$ cat config.mk
export PLATFORM = ihp-sg13g2
export DESIGN_NAME = int_mul_iter
export DESIGN_NICKNAME = d
export VERILOG_FILES = /design/src/rtl/mul_pkg.sv /design/src/rtl/cseladd.sv /design/src/rtl/mul_chunk_pp.sv /design/src/rtl/int_mul_iter.sv
export SDC_FILE = /design/constraint.sdc
export NUM_CORES = 2
export LEC_CHECK = 0
export BUFFER_PORTS_ARGS = -buffer_cell sg13g2_buf_2
export CAP_MARGIN = 20
export CELL_PAD_IN_SITES_DETAIL_PLACEMENT = 1
export CELL_PAD_IN_SITES_GLOBAL_PLACEMENT = 1
export CORE_AREA = 18 18 574 577
export DETAILED_ROUTE_END_ITERATION = 6
export DIE_AREA = 0 0 592 595
export GPL_TIMING_DRIVEN = 0
export PLACE_DENSITY = 0.77
export SYNTH_ARGS = -nofsm -noshare
export SYNTH_HDL_FRONTEND = slang
export SYNTH_SLANG_ARGS = --single-unit
$ cat constraint.sdc
create_clock -name clk -period 17.12 [get_ports clk]
set_clock_uncertainty 0.05 [all_clocks]
set_input_delay 5.136 -clock clk [delete_from_list [all_inputs] [get_ports clk]]
set_output_delay 5.136 -clock clk [all_outputs]
set_load 0.03 [all_outputs]
$ cat src/rtl/mul_pkg.sv
// Shared types and defaults for the iterative integer multiplier: operation
// encodings, controller states and small operation-class helpers.
package mul_pkg;

  localparam int MUL_N_DEF     = 64;
  localparam int MUL_CHUNK_DEF = 8;
  localparam int MULW_W        = 32;

  typedef enum logic [2:0] {
    OP_MUL    = 3'd0,
    OP_MULH   = 3'd1,
    OP_MULHSU = 3'd2,
    OP_MULHU  = 3'd3,
    OP_MULW   = 3'd4
  } mul_op_t;

  typedef enum logic [1:0] {
    ST_IDLE = 2'd0,
    ST_BUSY = 2'd1,
    ST_DONE = 2'd2
  } mul_state_t;

  // Reserved codes 5-7 fold onto MUL.
  function automatic mul_op_t decode_op(input logic [2:0] code);
    case (code)
      3'd1:    return OP_MULH;
      3'd2:    return OP_MULHSU;
      3'd3:    return OP_MULHU;
      3'd4:    return OP_MULW;
      default: return OP_MUL;
    endcase
  endfunction

  function automatic logic a_is_signed(input mul_op_t op);
    return (op == OP_MULH) || (op == OP_MULHSU);
  endfunction

  function automatic logic b_is_signed(input mul_op_t op);
    return (op == OP_MULH);
  endfunction

  function automatic logic is_high(input mul_op_t op);
    return (op == OP_MULH) || (op == OP_MULHSU) || (op == OP_MULHU);
  endfunction

endpackage

$ cat src/rtl/cseladd.sv
// Carry-select adder: each BLK-bit block precomputes sums for carry-in 0 and 1,
// and the rippling block carry only drives the selecting muxes.
module cseladd #(
  parameter int W   = 128,
  parameter int BLK = 8
) (
  input  logic [W-1:0] a_i,
  input  logic [W-1:0] b_i,
  input  logic         cin_i,
  output logic [W-1:0] sum_o,
  output logic         cout_o
);

  localparam int NB = W / BLK;

  logic [NB:0] carry;

  assign carry[0] = cin_i;

  for (genvar g = 0; g < NB; g++) begin : g_blk
    logic [BLK:0] s0;
    logic [BLK:0] s1;

    assign s0 = {1'b0, a_i[g*BLK +: BLK]} + {1'b0, b_i[g*BLK +: BLK]};
    assign s1 = {1'b0, a_i[g*BLK +: BLK]} + {1'b0, b_i[g*BLK +: BLK]} + (BLK+1)'(1);

    assign sum_o[g*BLK +: BLK] = carry[g] ? s1[BLK-1:0] : s0[BLK-1:0];
    assign carry[g+1]          = carry[g] ? s1[BLK]     : s0[BLK];
  end

  assign cout_o = carry[NB];

endmodule

$ cat src/rtl/mul_chunk_pp.sv
// Combinational N x CHUNK unsigned partial product: AND-gated, shifted rows of
// the multiplicand summed through a chain of carry-select adders.
module mul_chunk_pp #(
  parameter int N     = 64,
  parameter int CHUNK = 8
) (
  input  logic [N-1:0]       mcand_i,
  input  logic [CHUNK-1:0]   mplier_i,
  output logic [N+CHUNK-1:0] pp_o
);

  localparam int PW = N + CHUNK;

  logic [PW-1:0]    row  [CHUNK];
  logic [PW-1:0]    part [CHUNK];
  logic [CHUNK-1:0] unused_cout;

  for (genvar j = 0; j < CHUNK; j++) begin : g_row
    assign row[j] = {{CHUNK{1'b0}}, mcand_i & {N{mplier_i[j]}}} << j;
  end

  assign part[0]        = row[0];
  assign unused_cout[0] = 1'b0;

  for (genvar j = 1; j < CHUNK; j++) begin : g_sum
    cseladd #(
      .W   (PW),
      .BLK (CHUNK)
    ) u_add (
      .a_i    (part[j-1]),
      .b_i    (row[j]),
      .cin_i  (1'b0),
      .sum_o  (part[j]),
      .cout_o (unused_cout[j])
    );
  end

  assign pp_o = part[CHUNK-1];

endmodule

$ cat src/rtl/int_mul_iter.sv
// Iterative sign-magnitude multiplier retiring CHUNK multiplier bits per cycle
// into a right-shifting 2N-bit accumulator, with a valid/ready result port.
module int_mul_iter
  import mul_pkg::*;
#(
  parameter int N     = MUL_N_DEF,
  parameter int CHUNK = MUL_CHUNK_DEF,
  parameter int TAG_W = 5
) (
  input  logic             clk,
  input  logic             rst,
  input  logic             in_valid,
  output logic             in_ready,
  input  logic [2:0]       op,
  input  logic [N-1:0]     a,
  input  logic [N-1:0]     b,
  input  logic [TAG_W-1:0] tag,
  input  logic             flush,
  output logic             out_valid,
  input  logic             out_ready,
  output logic [N-1:0]     result,
  output logic [TAG_W-1:0] out_tag
);

  localparam int STEPS = N / CHUNK;
  localparam int CNT_W = (STEPS > 1) ? $clog2(STEPS) : 1;
  localparam int W2    = 2 * N;

  mul_state_t       state_q, state_d;
  mul_op_t          op_q, op_d;
  logic [TAG_W-1:0] tag_q, tag_d;
  logic [N-1:0]     mcand_q, mcand_d;
  logic [N-1:0]     mplier_q, mplier_d;
  logic             neg_q, neg_d;
  logic [W2-1:0]    acc_q, acc_d;
  logic [CNT_W-1:0] cnt_q, cnt_d;
  logic [N-1:0]     result_q, result_d;
  logic [TAG_W-1:0] out_tag_q, out_tag_d;
  logic             in_ready_q, in_ready_d;
  logic             out_valid_q, out_valid_d;

  // Operand conditioning on the accept path.
  mul_op_t      op_dec;
  logic [N-1:0] a_op, b_op, a_mag, b_mag;
  logic         a_neg, b_neg;

  assign op_dec = decode_op(op);
  assign a_op   = (op_dec == OP_MULW) ? {{(N-MULW_W){1'b0}}, a[MULW_W-1:0]} : a;
  assign b_op   = (op_dec == OP_MULW) ? {{(N-MULW_W){1'b0}}, b[MULW_W-1:0]} : b;
  assign a_neg  = a_is_signed(op_dec) & a_op[N-1];
  assign b_neg  = b_is_signed(op_dec) & b_op[N-1];
  // -2^(N-1) negates to itself, which is already its correct unsigned magnitude.
  assign a_mag  = a_neg ? (~a_op + 1'b1) : a_op;
  assign b_mag  = b_neg ? (~b_op + 1'b1) : b_op;

  // Accumulation datapath: acc <- (acc >> CHUNK) + (pp << (N - CHUNK)).
  logic [N+CHUNK-1:0] pp;
  logic [W2-1:0]      acc_sum, prod;
  logic [N-1:0]       slice;
  logic               unused_acc_cout;

  mul_chunk_pp #(
    .N     (N),
    .CHUNK (CHUNK)
  ) u_pp (
    .mcand_i  (mcand_q),
    .mplier_i (mplier_q[CHUNK-1:0]),
    .pp_o     (pp)
  );

  cseladd #(
    .W   (W2),
    .BLK (CHUNK)
  ) u_acc_add (
    .a_i    (acc_q >> CHUNK),
    .b_i    (W2'(pp) << (N - CHUNK)),
    .cin_i  (1'b0),
    .sum_o  (acc_sum),
    .cout_o (unused_acc_cout)
  );

  assign prod = neg_q ? (~acc_sum + 1'b1) : acc_sum;

  always_comb begin
    slice = prod[N-1:0];
    if (is_high(op_q)) begin
      slice = prod[W2-1:N];
    end else if (op_q == OP_MULW) begin
      slice = {{(N-MULW_W){prod[MULW_W-1]}}, prod[MULW_W-1:0]};
    end
  end

  always_comb begin
    // NOTE: every variable is given its default first, so no path can infer a latch.
    state_d   = state_q;
    op_d      = op_q;
    tag_d     = tag_q;
    mcand_d   = mcand_q;
    mplier_d  = mplier_q;
    neg_d     = neg_q;
    acc_d     = acc_q;
    cnt_d     = cnt_q;
    result_d  = result_q;
    out_tag_d = out_tag_q;

    case (state_q)
      ST_IDLE: begin
        if (in_valid) begin
          op_d     = op_dec;
          tag_d    = tag;
          mcand_d  = a_mag;
          mplier_d = b_mag;
          neg_d    = a_neg ^ b_neg;
          acc_d    = '0;
          cnt_d    = '0;
          state_d  = ST_BUSY;
        end
      end
      ST_BUSY: begin
        acc_d    = acc_sum;
        mplier_d = mplier_q >> CHUNK;
        cnt_d    = cnt_q + 1'b1;
        if (cnt_q == CNT_W'(STEPS - 1)) begin
          result_d  = slice;
          out_tag_d = tag_q;
          state_d   = ST_DONE;
        end
      end
      ST_DONE: begin
        if (out_ready) begin
          state_d = ST_IDLE;
        end
      end
      default: state_d = ST_IDLE;
    endcase

    if (flush) begin
      state_d = ST_IDLE;
    end

    in_ready_d  = (state_d == ST_IDLE);
    out_valid_d = (state_d == ST_DONE);
  end

  always_ff @(posedge clk) begin
    // NOTE: state is updated with <= so every flop samples pre-edge values, independent of block order.
    if (rst) begin
      state_q     <= ST_IDLE;
      op_q        <= OP_MUL;
      tag_q       <= '0;
      mcand_q     <= '0;
      mplier_q    <= '0;
      neg_q       <= 1'b0;
      acc_q       <= '0;
      cnt_q       <= '0;
      result_q    <= '0;
      out_tag_q   <= '0;
      in_ready_q  <= 1'b1;
      out_valid_q <= 1'b0;
    end else begin
      state_q     <= state_d;
      op_q        <= op_d;
      tag_q       <= tag_d;
      mcand_q     <= mcand_d;
      mplier_q    <= mplier_d;
      neg_q       <= neg_d;
      acc_q       <= acc_d;
      cnt_q       <= cnt_d;
      result_q    <= result_d;
      out_tag_q   <= out_tag_d;
      in_ready_q  <= in_ready_d;
      out_valid_q <= out_valid_d;
    end
  end

  assign in_ready  = in_ready_q;
  assign out_valid = out_valid_q;
  assign result    = result_q;
  assign out_tag   = out_tag_q;

endmodule

==> results.md <==
* Worst hold margin at 248 ps
* First-pass GRT wire length at roughly 680,000 um
* TNS Setup at 0 ps
* CP arrival at 16,280 ps
* CTS Buffer Depth at 3
* Max Fclk at 61.9 MHz
* Xor/xnor share of the synthesized area at between 10% and 20%
* Worst-Skew Late Latency at between 300 and 400 ps
* H-tree Lvls at 3
* FF-to-FF Start: mplier_q[1]
* Pre-CTS setup slack at just under 500 ps
* Max-slew violation count at 0
* RSZ-0062 raised after global routing: false
* Crit path launch: mplier_q[1]
* Worst-Margin Slew at a little over 800 ps
* Fillers at 24,592
* Final Cycle Share at a little over nine tenths
* Initial Util at between 40% and 50%
* Drt pass-1 iters at 7
* Final setup viols at 0
* Outcome: completed
* Detailed Route Iter0 Violations at 7,663
* Power Dens Cells at 23.5 nW/um^2
* CP Launch Type: flop
* Buffers on Ports at 195
* Detailed Place HPWL at a little under 400,000 um
* Via/cell ratio at 6.77
* Synth Flop Type: dfrbpq_1
* I/O pin total at between 200 and 250
* Initial antenna violation count at 7
* Core area at approximately 300,000 um^2
* Avg Cell Area, Syn at roughly 11 um^2
* Compound-Gate Fraction of Synth Area at 22.4%
* Pleak at 9050 nW
* Fraction of layout cells with a size suffix above 1 at a little under a tenth
* Die width at 592 um
* Tmin final at 16,160 ps
* CP max FO at 8
* Clock sinks at 332
* Unique masters post-synth at 45
* # rows at 147
* Min-delay src: tag_q[3]
* Root Buffer: buf_16
* Well-Tap Cells at 0
* Crit end category: flop
* Gate Count Post-Synth at 12,592
* Synthesized flop and latch total at 332
* Grt ovf at 0
* Critical path's most frequent cell: buf_4
* Vias at 93,698
* Max-fanout violation count at 0
* Classification of the worst setup path: reg -> reg
* Setup WS post-layout at approximately 960 ps
* Worst slew margin at 67.9%
* Routed Antenna Nets at 0
* GP Congestion at 0.537
* Routed wire length per instance at 33.3 um
* Synth-to-Final Area Change at 8.44%
* TritonCTS Buffers at 52
* Post-layout power at 3.52 mW
* Die area at 352,000 um^2
* Post-layout nets at approximately 14,000
* Clock-pin slew on the worst setup and hold paths at approximately 30 ps
* Worst EP required at 17,240 ps
* CTS tree: done
* Mux cell area share after synthesis at 2.30%
* Vias in the first global route at 89,838
* Cell count after placement at 13,757
* Post-Syn Area at around 140,000 um^2
* Worst min-delay path category: reg -> reg
* Total GRT Usage at between 10% and 20%
* Detailed Route WL at 460,000 um
* Ys Warns at 1
* Max-cap violations at 0
* Worst vdd ir at 1.28 mV
* Die span in y at 595 um
* Highest-delay cell along the critical path: dfrbpq_1
* CP max stage delay at 320 ps
* Largest family of logic cells by synthesized area: simple AND/OR/NAND/NOR gates
* Largest net degree at the start of global routing at 9
* Final Hold Viols at 0
* Register area share after synthesis at 11.8%
* DRC at 0
* Finished Layout Cells at ~14,000
* Simple-gate area share of the yosys netlist at 35.1%
## through the flow
| stage | util (%) | area (um^2) |
|---|---|---|
| 3_3_place_gp | 46.2 | 142000 |
| 2_1_floorplan | - | 141000 |
| 5_1_grt | 48.6 | 150000 |
| 4_1_cts | 48.5 | 150000 |
| 6_report | 48.6 | 150000 |
| 3_5_place_dp | 47.7 | 147000 |
## routing by layer
layer   part of all wire [%]  track usage (%)  routed length, um  vias to the layer above
Metal5                  0.44            0.116               2030                        -
Metal1                     -                -                  -                    44970
Metal3                    40             23.3             185000                     4244
Metal2                    50             40.7             230000                    44404
Metal4                   9.5             2.65              43600                       80
## logic make-up after synthesis
logic type,Yosys count
AOI/OAI and AO/OA,2981
xor gates and xnor gates,1241
buffers and inverters,2295
DFF,332
muxes,163
other,1
and+or+nand+nor,5579
## flip-flops by register name, summed over array words and instances, names as in the netlist
register,count
mplier_q,64
cnt_q,3
result,64
tag_q,5
op_q,3
in_ready,1
state_q,2
out_tag,5
mcand_q,64
acc_q,120
neg_q,1
## cells in the final DEF (no fill, tap or decap), types with 313 or more instances in the layout
cell	count
xor2_1	338
a21oi_1	889
nor3_1	505
buf_1	1662
nor2_1	1421
a22oi_1	403
nand2_1	1365
inv_1	362
xnor2_1	903
buf_2	638
and2_1	313
o21ai_1	1012
tiehi	332
buf_4	344
dfrbpq_1	332
nand3_1	470
a221oi_1	351
## worst max-delay path: cells and delay by family, from the launching register on
kind            cells  cell delay (ps)
compound gates     23             2970
xor+xnor            7             1120
flops               1              320
simple gates       34             4730
buf+inv            52             6370
mux                 3              440
## synth_stat cells, types with 90 or more instances
cell type  instances  area (um^2)
nor2_1          1421        10300
inv_1            361         1960
or3_1            100         1270
nand2_1         1365         9910
dfrbpq_1         332        16300
nand3_1          470         4260
xor2_1           338         4910
a221oi_1         351         5090
buf_8            115         2710
nor3_1           506         4590
a21oi_1          889         8070
nand4_1          193         2100
nor4_1           157         1710
buf_2            429         3890
buf_4            344         4990
nor2b_1          180         1630
nand2b_1         251         2280
nand3b_1          90         1140
a22oi_1          403         4370
o21ai_1         1012         9180
buf_1           1027         7450
mux2_1           152         2760
and2_1           313         2840
xnor2_1          903        13100
or2_1            201         1820
and3_1           128         1630
a21o_1           300         3810
## power breakdown
group | switching, mW | internal [mW] | total, mW
logic | 1.01 | 0.608 | 1.62
registers | 0.00953 | 1.09 | 1.10
clock network | 0.299 | 0.497 | 0.803
total | 1.32 | 2.19 | 3.52
## final timing paths
kind	end	slack (ps)	cells after the start
setup / recovery	result[62]	960	119
hold reg to reg	tag_q[3]	250	2
setup reg to reg	result[62]	960	119
hold / removal	tag_q[3]	250	2
## final cells by class
| type | instances | area [um^2] | share of cell area [%] |
|---|---|---|---|
| antenna | 7 | 38.1 | 0.0254 |
| clock buffer | 60 | 2660 | 1.77 |
| buffer | 1922 | 19300 | 12.9 |
| tie | 332 | 2410 | 1.61 |
| inverter | 373 | 2060 | 1.37 |
| timing repair buffer | 845 | 6530 | 4.35 |
| clock inverter | 2 | 12.7 | 0.00847 |
| sequential | 332 | 16300 | 10.8 |
| multi-input combinational | 9964 | 101000 | 67.2 |
## what timing repair did
item	in CTS	in global routing
hold buffers	0	0
resized for setup	0	16
setup buffers	0	11
setup endpoints to repair	0	20
endpoints found under the hold margin	0	0
Power figures use the tool's default switching activity.
